<file path="src/rtl/serial_subtractor_16bit.sv">
// Digit-serial two's-complement subtractor: diff = A + notB + 1, DIGIT_W bits per clock.
// The carry register is preloaded with 1 and supplies the +1; result and flags are held between operations.
module serial_subtractor_16bit #(
   parameter int DIGIT_W = 4
) (
   input  logic        clk,
   input  logic        rst,
   input  logic [15:0] A,
   input  logic [15:0] notB,
   input  logic        start,
   output logic        busy,
   output logic        done,
   output logic [15:0] diff,
   output logic        carry_out,
   output logic        overflow,
   output logic        zero
);
   localparam int N = 16 / DIGIT_W;

   typedef enum logic [1:0] {S_IDLE, S_RUN, S_DONE} state_t;

   state_t       state_q, state_d;
   logic [15:0]  a_q, a_d, b_q, b_d, res_q, res_d, diff_q, diff_d;
   logic         c_q, c_d, a15_q, a15_d, b15_q, b15_d;
   logic         cout_q, cout_d, ovf_q, ovf_d, zero_q, zero_d;
   logic [4:0]   cnt_q, cnt_d;
   logic [DIGIT_W:0] dsum;
   logic [15:0]  res_nxt;

   assign dsum    = {1'b0, a_q[DIGIT_W-1:0]} + {1'b0, b_q[DIGIT_W-1:0]} + {{DIGIT_W{1'b0}}, c_q};
   // New digit enters at the MSB end so the full word is aligned after N digits.
   assign res_nxt = (res_q >> DIGIT_W) | (16'(dsum[DIGIT_W-1:0]) << (16 - DIGIT_W));

   always_ff @(posedge clk or posedge rst) begin
      if (rst) begin
         state_q <= S_IDLE;
         a_q     <= '0;
         b_q     <= '0;
         res_q   <= '0;
         diff_q  <= '0;
         c_q     <= 1'b0;
         a15_q   <= 1'b0;
         b15_q   <= 1'b0;
         cout_q  <= 1'b0;
         ovf_q   <= 1'b0;
         zero_q  <= 1'b0;
         cnt_q   <= '0;
      end else begin
         state_q <= state_d;
         a_q     <= a_d;
         b_q     <= b_d;
         res_q   <= res_d;
         diff_q  <= diff_d;
         c_q     <= c_d;
         a15_q   <= a15_d;
         b15_q   <= b15_d;
         cout_q  <= cout_d;
         ovf_q   <= ovf_d;
         zero_q  <= zero_d;
         cnt_q   <= cnt_d;
      end
   end

   always_comb begin
      state_d = state_q;
      a_d     = a_q;
      b_d     = b_q;
      res_d   = res_q;
      diff_d  = diff_q;
      c_d     = c_q;
      a15_d   = a15_q;
      b15_d   = b15_q;
      cout_d  = cout_q;
      ovf_d   = ovf_q;
      zero_d  = zero_q;
      cnt_d   = cnt_q;
      case (state_q)
         S_IDLE: begin
            if (start) begin
               a_d     = A;
               b_d     = notB;
               a15_d   = A[15];
               b15_d   = notB[15];
               c_d     = 1'b1;
               res_d   = '0;
               cnt_d   = '0;
               state_d = S_RUN;
            end
         end
         S_RUN: begin
            a_d   = a_q >> DIGIT_W;
            b_d   = b_q >> DIGIT_W;
            res_d = res_nxt;
            c_d   = dsum[DIGIT_W];
            cnt_d = cnt_q + 5'd1;
            if (cnt_q == 5'(N - 1)) begin
               state_d = S_DONE;
               diff_d  = res_nxt;
               cout_d  = dsum[DIGIT_W];
               ovf_d   = (a15_q == b15_q) && (res_nxt[15] != a15_q);
               zero_d  = (res_nxt == 16'h0000);
            end
         end
         S_DONE:  state_d = S_IDLE;
         default: state_d = S_IDLE;
      endcase
   end

   assign busy      = (state_q == S_RUN);
   assign done      = (state_q == S_DONE);
   assign diff      = diff_q;
   assign carry_out = cout_q;
   assign overflow  = ovf_q;
   assign zero      = zero_q;
endmodule

</file>
<file path="config.mk">
export PLATFORM = ihp-sg13g2
export DESIGN_NAME = serial_subtractor_16bit
export DESIGN_NICKNAME = d
export VERILOG_FILES = /design/src/rtl/serial_subtractor_16bit.sv
export SDC_FILE = /design/constraint.sdc
export NUM_CORES = 1
export LEC_CHECK = 0
export BUFFER_PORTS_ARGS = -buffer_cell sg13g2_buf_2
export CAP_MARGIN = 10
export CELL_PAD_IN_SITES_DETAIL_PLACEMENT = 1
export CELL_PAD_IN_SITES_GLOBAL_PLACEMENT = 1
export CORE_AREA = 24 24 163 125
export CTS_CLUSTER_DIAMETER = 60
export DETAILED_ROUTE_END_ITERATION = 10
export DIE_AREA = 0 0 187 149
export PLACE_DENSITY = 0.87
export SLEW_MARGIN = 20
export SYNTH_ARGS = -nofsm -noshare
export SYNTH_HDL_FRONTEND = slang
export SYNTH_SLANG_ARGS = --single-unit
</file>
<file path="constraint.sdc">
create_clock -name clk -period 1.8 [get_ports clk]
set_input_delay 0.18 -clock clk [delete_from_list [all_inputs] [get_ports clk]]
set_output_delay 0.18 -clock clk [all_outputs]
set_load 0.005 [all_outputs]
</file>
# After elaboration in Yosys (flattened, before gate mapping)
# Cells that the tools add are included.
# classes
addsub,3
n_eq_ne,7
n_mux,13
bitwise_logic,1
reduce_logical,8
# op_table
op,count
$pmux 16 s2,3
$mux 16,3
$logic_not 16->1,1
$or 12x16->16,1
$pmux 5 s2,1
$reduce_and 2->1,4
$add 4x4->5,1
$add 5x1->5,1
$add 5x1->5 const B,1
$eq 5x2->1 const B,1
$mux 5,1
$mux 2,2
$pmux 2 s2,1
$eq 2x1->1 const B,1
$eq 2x2->1 const B,1
$logic_not 2->1,1
$ne 2x1->1 const B,1
$ne 2x2->1 const B,1
$pmux 1 s2,1
$reduce_bool 2->1,1
$eq 1x1->1,1
$logic_and 1x1->1,1
$mux 1,1
$ne 1x1->1,1
# word_totals
reg_bits,77
in_bits,35
out_inout_bits,21
wordCells,44

# Longest topological paths before layout
# Gate-level depths: netlist of run 1.
# logic_depth
word_depth,5
mapped_depth,7
mapped_depth_nobuf,6

# Least setup slack after synthesis of run 1
# No wires, ideal clock.
# synth_path
path_kind,reg2reg
start,register b_q[0]
end,register ovf_q (netlist: overflow)
setup_time_ns,0.126
arrival_ns,0.860
t_required_ns,1.674
path_slack_ns,0.813
stages_incl_launch_ff,6
n_path_buf,0
synth_period_minus_slack_ns,0.987
path_cell_list,dfrbpq_1 -> a22oi_1 -> a21o_1 -> a221oi_1 -> or4_1 -> nand3_1
# synth_via
elab_chain_len,5
# synth_lines
item,line,rtl
start: declaration,23,"logic [15:0] a_q, a_d, b_q, b_d, res_q, res_d, diff_q, diff_d;"
start signal: assignment,38,b_q <= '0;
start signal: assignment,51,b_q <= b_d;
$add 4x4->5,30,"assign dsum = {1'b0, a_q[DIGIT_W-1:0]} + {1'b0, b_q[DIGIT_W-1:0]} + {{DIGIT_W{1'b0}}, c_q};"
$add 5x1->5,30,
$or 12x16->16,32,assign res_nxt = (res_q >> DIGIT_W) | (16'(dsum[DIGIT_W-1:0]) << (16 - DIGIT_W));
$ne 1x1->1,100,ovf_d = (a15_q == b15_q) && (res_nxt[15] != a15_q);
$logic_and 1x1->1,100,
end signal: assignment,58,ovf_q <= ovf_d;
end: declaration,25,"logic cout_q, cout_d, ovf_q, ovf_d, zero_q, zero_d;"
# No other way between the ends.
# A chain may end at the register's enable or synchronous reset.

# Final worst setup path of run 1
# layout_path
start,register state_q[0]
end,register diff_q[12] (netlist: diff[12])
# layout_via
elab_chain_len,2
# layout_lines
item,line,rtl
start: declaration,22,"state_t state_q, state_d;"
start signal: assignment,49,state_q <= state_d;
$eq 2x1->1,77,case (state_q)
$reduce_and 2->1 (no line),n/a,
end signal: assignment,53,diff_q <= diff_d;
end: declaration,23,
# No other way between the ends.

==> metrics.txt, run 1 <==
drt wl/cell=29.40 um; Max Clock Skew=0.01704 ns; register-to-register setup slack=0.38 ns; Detail Route Metal3 WL=5856 um; synthesized flop and latch total=73; max_cap viols=0; dpl ws=0.3823 ns; Num Clock Sinks=73; Clock H-tree levels=4; Die W=187 um; Port Buffers=55; placed insts=407; antenna fix cells=0; Initial DRC Count=138; area delta synth->final=23.83%; Clk pin slew, worst setup/hold paths=0.03 ns; Slew @ Worst Pin=0.5221 ns; Starting Density=43.90%; CTS tree=built; xor-xnor portion of the synthesized cell area=1.940%; status=finished, violations left; Max-Slew Margin vs Limit=79.18%; Leakage=399.1 nW; die area=27860 sq um; detailed-placement wirelength estimate=9595 um; WP data required=1.96 ns; share of layout cells above drive strength 1=17.87%; cell-internal power=5.229 mW; Power Dens Cells=959.3 nW/um^2; Syn Inst Count=331; Synth Cell Area=5986 sq um; mux share of post-synthesis cell area=5.154%; core area=13630 sq um; Synth Flop Type=dfrbpq_1; setup TNS=0 ns; Min Clock Period, post-route=1.421 ns; Well Taps=0; Pwr Total=7.110 mW; Sequential Area=3576 sq um; Residual DRC=0; final hold vios=0; post_cts resized=0; setup ws final=0.3793 ns; switching pwr=1.881 mW; register area share after synthesis=59.75%; Period Utilization, post-route=78.93%; cts hold-fix bufs=0; worst hold path startpoint=A[13]; RD Place Congestion=0.5301; Hold Path Class=input pin to flip-flop; post-synth cell types=26; IO Count=56; worst vdd ir=10.50 mV; Comb power frac=24.6%; Multi-input gate area=2112 sq um; fmax=703.9 MHz; Final nets=461; Non-Filler Instances=431; startpoint type of the worst setup path=flip-flop; reg2reg end=diff[12]; CTS root buffer=buf_8; largest family of logic cells by synthesized area=compound AO/OA/AOI/OAI gates; Simple-Gate Fraction of Synth Area=13.49%; first-pass GRT wire length=19850 um; vias in the first global route=2885; violated checks=fanout limit; Inserted Clock Buffers=17; final WL=12670 um; chip height=149 um; Compound-Gate Fraction of Synth Area=14.69%; grt total ovfl=0; vias per inst=6.042; cell row count=26; max-fanout violation count=1; Metal2 WL=6643 um; Crit Path Class=flip-flop to flip-flop; Worst Setup End Kind=flip-flop; switching share of power=26.45%; Synth warnings=1; RSZ-0062 raised after global routing=false; crit path DAT=1.58 ns; FF-to-FF Start=state_q[0]; largest net degree at the start of global routing=17; WHS Endpoint=a_q[13]; fin. max-slew vios=0; Clock Path Buffers=2; initial antenna violation count=0; CP max FO=8; Register-to-Register Path Depth=6; sequential power share=48.6%; Post-DRT Antenna Nets=0; GRT Util Overall=6.412%; total setup buffers inserted after CTS=0; drt pass-1 iters=4; DR vias=2604; # fillers=891; final count of negative-setup-slack endpoints=0; WHS Path Cells=3; Clk pwr share=26.8%; routed wl Metal4=173 um; Synth Net Count=366; Clock Latency Late Sink=0.30 ns; Avg Cell Area, Syn=18.08 sq um
registers in the layout (all words and copies together) (netlist names), 2 cells and up:
signal   flops
b_q         16
diff        16
state_q      2
a_q         16
cnt_q        5
res_q       12
area by class of cell:
| type | count | share of cell area, % |
|---|---|---|
| multi-input cells | 213 | 28.49 |
| flip-flops and latches | 73 | 48.25 |
| repair buffers | 94 | 10.62 |
| inverters | 27 | 2.007 |
| clock inverters | 7 | 0.5141 |
| clock buffers | 17 | 10.11 |
cell usage in the layout (no fill, tap or decap):
| master | synthesis | final |
|---|---|---|
| or4_1 | 1 | 1 |
| o21ai_1 | 40 | 40 |
| buf_8 | 0 | 1 |
| xnor2_1 | 6 | 6 |
| dfrbpq_1 | 73 | 73 |
| nor4_1 | 3 | 3 |
| nand2b_2 | 1 | 1 |
| mux2_1 | 17 | 17 |
| inv_2 | 1 | 1 |
| and2_1 | 24 | 24 |
| buf_16 | 0 | 16 |
| buf_1 | 14 | 36 |
| nand4_1 | 3 | 3 |
| or2_1 | 4 | 4 |
| a22oi_1 | 19 | 19 |
| nor2b_1 | 1 | 1 |
| a221oi_1 | 1 | 1 |
| buf_2 | 2 | 58 |
| nand2_1 | 40 | 40 |
| nor3_1 | 4 | 4 |
| xor2_1 | 2 | 2 |
| nor2_1 | 12 | 12 |
| inv_1 | 26 | 33 |
| nand3_1 | 3 | 3 |
| nand2b_1 | 1 | 1 |
| a21oi_1 | 27 | 27 |
| a21o_1 | 4 | 4 |
cells in the mapped netlist (4+ instances only):
cell | count | area share [%]
nand2_1 | 40 | 4.9
a21oi_1 | 27 | 4.1
or2_1 | 4 | 0.61
and2_1 | 24 | 3.6
mux2_1 | 17 | 5.2
inv_1 | 26 | 2.4
buf_1 | 14 | 1.7
dfrbpq_1 | 73 | 60
nor3_1 | 4 | 0.61
nor2_1 | 12 | 1.5
o21ai_1 | 40 | 6.1
a21o_1 | 4 | 0.85
xnor2_1 | 6 | 1.5
a22oi_1 | 19 | 3.4
logic make-up after synthesis:
group,after synthesis
AOI/OAI and AO/OA,91
xor gates and xnor gates,8
buffers and inverters,45
DFF,73
muxes,17
and+or+nand+nor,97
power groups by stage:
stage	Combinational [mW]	Sequential (mW)	Clock (mW)
CTS	1.77	3.46	1.93
finish	1.75	3.46	1.91
global placement	1.64	3.45	0
floorplan	1.18	3.37	0
detailed placement	1.74	3.48	0
global route	1.97	3.53	2.01
worst max-delay path by stage:
| stage | to | startpoint | cells after the start | slack [ns] |
|---|---|---|---|---|
| CTS | diff[12] | state_q[0] | 6 | 0.37 |
| global route | diff[13] | state_q[0] | 7 | 0.26 |
| floorplan | a15_q | rst | 1 | 0.14 |
| global placement | diff[14] | state_q[0] | 6 | 0.52 |
| detailed placement | diff[12] | state_q[1] | 6 | 0.38 |
| finish | diff[12] | state_q[0] | 6 | 0.38 |
worst max-delay path, cell delays in order (launching register included):
cell      delay (ns)
dfrbpq_1        0.24
nand2b_2        0.14
inv_2           0.07
nand4_1         0.36
buf_1           0.22
buf_1           0.15
o21ai_1         0.12
layer usage:
layer   up-vias  track usage, %  share of wire, %
Metal1     1379               -                 -
Metal5        -               0                 0
Metal2     1199           15.50                52
Metal3       26           10.56                46
Metal4        0          0.1303               1.4
per-stage QoR:
step           util (%)  instance area (sq um)  hold slack [ns]
2_1_floorplan         -                   5986           0.2616
3_3_place_gp      48.59                   6624           0.2732
3_5_place_dp      48.59                   6624           0.2760
4_1_cts           54.37                   7412          0.05425
5_1_grt           54.37                   7412          0.04681
6_report          54.37                   7412          0.06539
No activity file was read; power rests on OpenSTA's default activity.
==> run 2, diff against run 1 <==
Settings changed: CORE_AREA 24 24 163 125 to 24 24 170 130, DIE_AREA 0 0 187 149 to 0 0 194 154, PLACE_DENSITY 0.87 to 0.83.
Clock period 1.8 ns to 1.3 ns, I/O delays scaled along.
==> run 2 against run 1 <==
The flow still finishes with violations (fanout limit); cell count is 1.2% higher; sequential power up 38%; critical path depth stayed put; combinational power increased by 41%; clock power grew 38%; routed wire length is 2.9% lower; die area rose by 7.2%; via count shrank 0.54%; global-route usage is 0.69 points lower; clock-buffer cell count unchanged; critical path type unchanged; highest routed layer unchanged.
==> metrics.txt, run 2 (synthesis gave the netlist of run 1 again) <==
WHS Endpoint=b_q[14]; max_cap viols=0; Register-to-Register Path Depth=6; switching share of power=25.88%; Clock Path Buffers=2; final design utilization=50.43%; Power Dens Cells=1316 nW/um^2; CTS tree=built; share of layout cells above drive strength 1=20.18%; final count of negative-setup-slack endpoints=0; Crit Path Class=flip-flop to flip-flop; Max-Slew Margin vs Limit=87.33%; Starting Density=40.19%; Leakage=473.8 nW; IO Count=56; RSZ-0062 raised after global routing=false; core area=14890 sq um; max-fanout violation count=1; Inserted Clock Buffers=17; CTS root buffer=buf_8; WP data required=1.48 ns; Final Cell Area=7510 sq um; Final nets=466; fin. max-slew vios=0; Clock Latency Late Sink=0.30 ns; Fin Hold WS=0.02276 ns; initial antenna violation count=0; GRT Util Overall=5.719%; largest net degree at the start of global routing=17; Non-Filler Instances=436; vias per inst=5.940; most common cell after layout, fill and taps aside=dfrbpq_1; drt wl/cell=28.22 um; FF-to-FF Start=state_q[0]; crit path DAT=1.38 ns; setup TNS=0 ns; Die W=194 um; CP max FO=8; drt pass-1 iters=4; cell row count=27; fmax=830.5 MHz; Hold Path Class=input pin to flip-flop; placed insts=412; most frequent cells in the layout=73 x dfrbpq_1, 62 x buf_2, 40 x o21ai_1, 40 x nand2_1, 32 x inv_1; die area=29880 sq um; Initial DRC Count=135; worst hold path startpoint=notB[14]; worst vdd ir=11.35 mV; Residual DRC=0; Worst Setup End Kind=flip-flop; Slew @ Worst Pin=0.3177 ns; DR vias=2590; Min Clock Period, post-route=1.204 ns; Comb power frac=24.9%; WHS Path Cells=3; Pwr Total=9.882 mW; vias in the first global route=2865; Sequential Area=3576 sq um; sequential power share=48.5%; RD Place Congestion=0.5048; status=finished, violations left; Clock H-tree levels=4; # fillers=970; area delta synth->final=25.46%; antenna fix cells=0; Max Clock Skew=0.01301 ns; register-to-register setup slack=0.1 ns; grt total ovfl=0; Clk pin slew, worst setup/hold paths=0.03 ns; worst setup path start=state_q[0]; reg2reg end=diff[4]; detailed-placement wirelength estimate=9466 um; chip height=154 um; total setup buffers inserted after CTS=0; final hold vios=0; Well Taps=0; Clk pwr share=26.6%; placed cell areas=6713 sq um; startpoint type of the worst setup path=flip-flop; Multi-input gate area=2112 sq um; cell-internal power=7.324 mW; violated checks=fanout limit; first-pass GRT wire length=19220 um; Num Clock Sinks=73; Post-DRT Antenna Nets=0; switching pwr=2.558 mW; final WL=12310 um; Period Utilization, post-route=92.63%; setup ws final=0.09585 ns; dpl ws=0.08300 ns; Port Buffers=55
==> run 2: changes by cell type in the layout (fill, tap and decap cells not counted) <==
cell	delta
inv_1	-1
buf_1	-5
buf_8	+1
inv_2	+1
buf_2	+4
buf_4	+5
==> run 2: power groups by stage <==
| stage | registers [mW] | logic [mW] | clock network [mW] |
|---|---|---|---|
| 2_1_floorplan | 4.66 | 1.64 | 0 |
| 3_3_place_gp | 4.78 | 2.34 | 0 |
| 3_5_place_dp | 4.82 | 2.46 | 0 |
| 4_1_cts | 4.80 | 2.50 | 2.66 |
| 5_1_grt | 4.89 | 2.77 | 2.75 |
| 6_report | 4.79 | 2.46 | 2.63 |
==> run 2: layer usage <==
metal / global-route usage [%] / routed length (um)
Metal5: 0 / 0
Metal4: 0 / 72
Metal3: 9.492 / 5689
Metal2: 13.81 / 6543
==> run 2: how the worst max path moves through the flow <==
| stage | endpoint | slack (ns) | depth (start not counted) |
|---|---|---|---|
| floorplan | overflow | 0.31 | 5 |
| finish | diff[4] | 0.1 | 6 |
| CTS | busy | 0.04 | 5 |
| detailed placement | diff[4] | 0.08 | 6 |
| global route | diff[12] | 0.003 | 8 |
| global placement | diff[6] | 0.18 | 5 |
==> run 2: area by class of cell <==
type                    instances  share of cell area [%]
flip-flops and latches         73                   47.62
multi-input cells             213                   28.12
repair buffers                 99                   11.77
clock buffers                  17                   9.978
inverters                      27                   2.005
clock inverters                 7                  0.5074
==> run 2: repair_timing <==
item | CTS | global route
gates cloned | 0 | 0
resized for setup | 1 | 2
setup endpoints to repair | 1 | 1
hold buffers | 0 | 0
==> run 2: critical path, stage by stage, from the launching register on <==
cell	delay, ns
dfrbpq_1	0.24
nand2b_2	0.09
inv_2	0.09
nand4_1	0.17
buf_2	0.15
buf_1	0.18
mux2_1	0.18
==> run 3, diff against run 2 <==
Settings changed: SETUP_SLACK_MARGIN set to 0.3.
==> run 3 against run 2 <==
The flow still finishes with violations (fanout limit); final area grew 5.7%; clock skew is essentially flat; non-clock buffer count grew 30; combinational power grew 23%; sequential cell count is the same; hold slack lost 0.00087 ns; first-iteration DRC count grew 26%; critical endpoint is now overflow; largest cell class unchanged; largest power group unchanged; highest routed layer unchanged.
==> metrics.txt, run 3 (synthesis gave the netlist of run 1 again) <==
Residual DRC=0; IO Count=56; worst vdd ir=12.97 mV; most frequent cells in the layout=68 x buf_2, 64 x dfrbpq_1, 44 x buf_1; Metal2 WL=7295 um; Max-Slew Margin vs Limit=90.07%; share of layout cells above drive strength 1=25.32%; fmax=935.2 MHz; DR vias=2748; Starting Density=40.19%; area delta synth->final=32.59%; fin. max-slew vios=0; startpoint type of the worst setup path=flip-flop; routed wl Metal4=112 um; largest net degree at the start of global routing=17; Num Clock Sinks=73; CTS root buffer=buf_8; violated checks=fanout limit; antenna fix cells=0; Slew @ Worst Pin=0.2489 ns; Hold Path Class=input pin to flip-flop; CTS tree=built; RD Place Congestion=0.5048; chip height=154 um; Leakage=451.0 nW; final hold vios=0; CP top delay family=simple AND/OR/NAND/NOR gates; Power Dens Cells=1321 nW/um^2; cell row count=27; delay of the slowest critical-path stage=0.21 ns; Final nets=496; vias in the first global route=2945; status=finished, violations left; core area=14890 sq um; Clock Path Buffers=2; most common cell after layout, fill and taps aside=buf_2; Port Buffers=55; Period Utilization, post-route=82.25%; crit path DAT=1.24 ns; Clock Latency Late Sink=0.30 ns; Well Taps=0; final WL=13310 um; Initial DRC Count=170; WP data required=1.47 ns; setup TNS=0 ns; detailed-placement wirelength estimate=9466 um; final count of negative-setup-slack endpoints=0; Min Clock Period, post-route=1.069 ns; Crit Path Class=flip-flop to flip-flop; max_cap viols=0; max-fanout violation count=1; RSZ-0062 raised after global routing=true; Worst Setup End Kind=flip-flop; vias per inst=5.897; Max Clock Skew=0.01275 ns; CP max FO=6; Clk pin slew, worst setup/hold paths=0.03 ns; # fillers=959; first-pass GRT wire length=20070 um; crit path buf inv count=2; drt wl/cell=28.56 um; Detail Route Metal3 WL=5901 um; Post-DRT Antenna Nets=0; grt total ovfl=0; die area=29880 sq um; Clock H-tree levels=4; critical path cell sequence=nor3_2 > nand4_1 > buf_2 > buf_1 > or4_1 > nand3_1; Die W=194 um; critical-path cell with the highest stage delay=or4_1; drt pass-1 iters=4; GRT Util Overall=5.952%; initial antenna violation count=0; Inserted Clock Buffers=17; final design utilization=53.29%
[run 3: cell count changes in the layout (fill, tap and decap cells not counted), sizes merged]
cell,delta
buf,+30
[run 3: routing by layer]
layer / global-route usage (%) / share of wire (%)
Metal5: 0 / 0
Metal3: 9.727 / 44
Metal4: 0 / 0.84
Metal2: 14.56 / 55
[run 3: metrics by stage]
step           worst slack, ns  hold slack, ns  area (sq um)  power, mW  std cells
6_report                0.2307         0.02189          7936      10.48        466
5_1_grt                 0.1570         0.01524          7936      11.00        466
4_1_cts                 0.2355        0.007526          7722      10.26        449
3_5_place_dp           0.08300          0.2749          6713      7.284        412
3_3_place_gp            0.1781          0.2708          6713      7.118        412
2_1_floorplan           0.3135          0.2408          5988      6.304        331
[run 3: final timing paths]
check | from | endpoint | depth (start not counted) | slack (ns)
setup / recovery | cnt_q[3] | overflow | 6 | 0.23
hold / removal | notB[14] | b_q[14] | 3 | 0.02
setup reg to reg | cnt_q[3] | overflow | 6 | 0.23
hold reg to reg | a_q[8] | a_q[8] | 2 | 0.28
max in group asynchronous | rst | cnt_q[0] | 4 | 0.81
min in group asynchronous | rst | b_q[13] | 2 | 0.06
[run 3: cell type report]
type	instances	area [sq um]	share of cell area, %
sequential	73	3593	45.27
inverter	27	154.2	1.943
timing repair buffer	129	1268	15.98
clock buffer	17	749.3	9.442
multi-input combinational	213	2134	26.89
clock inverter	7	38.10	0.4801
[run 3: where the power goes]
group	switching, mW	total (mW)	internal, mW
clock network	0.781	2.64	1.85
logic	1.50	3.03	1.53
registers	0.459	4.81	4.36
[run 3: timing repair]
item                       in CTS  in global routing
gates resized for setup        31                 15
hold buffers                    0                  0
setup buffers                  13                 17
pin swaps                       9                  6
setup endpoints to repair      57                 63
gates cloned                    0                  0
[run 3: worst reg2reg max path, stage delays in order (launching register included)]
cell      delay, ns
dfrbpq_2       0.20
nor3_2         0.12
nand4_1        0.16
buf_2          0.14
buf_1          0.08
or4_1          0.21
nand3_1        0.04
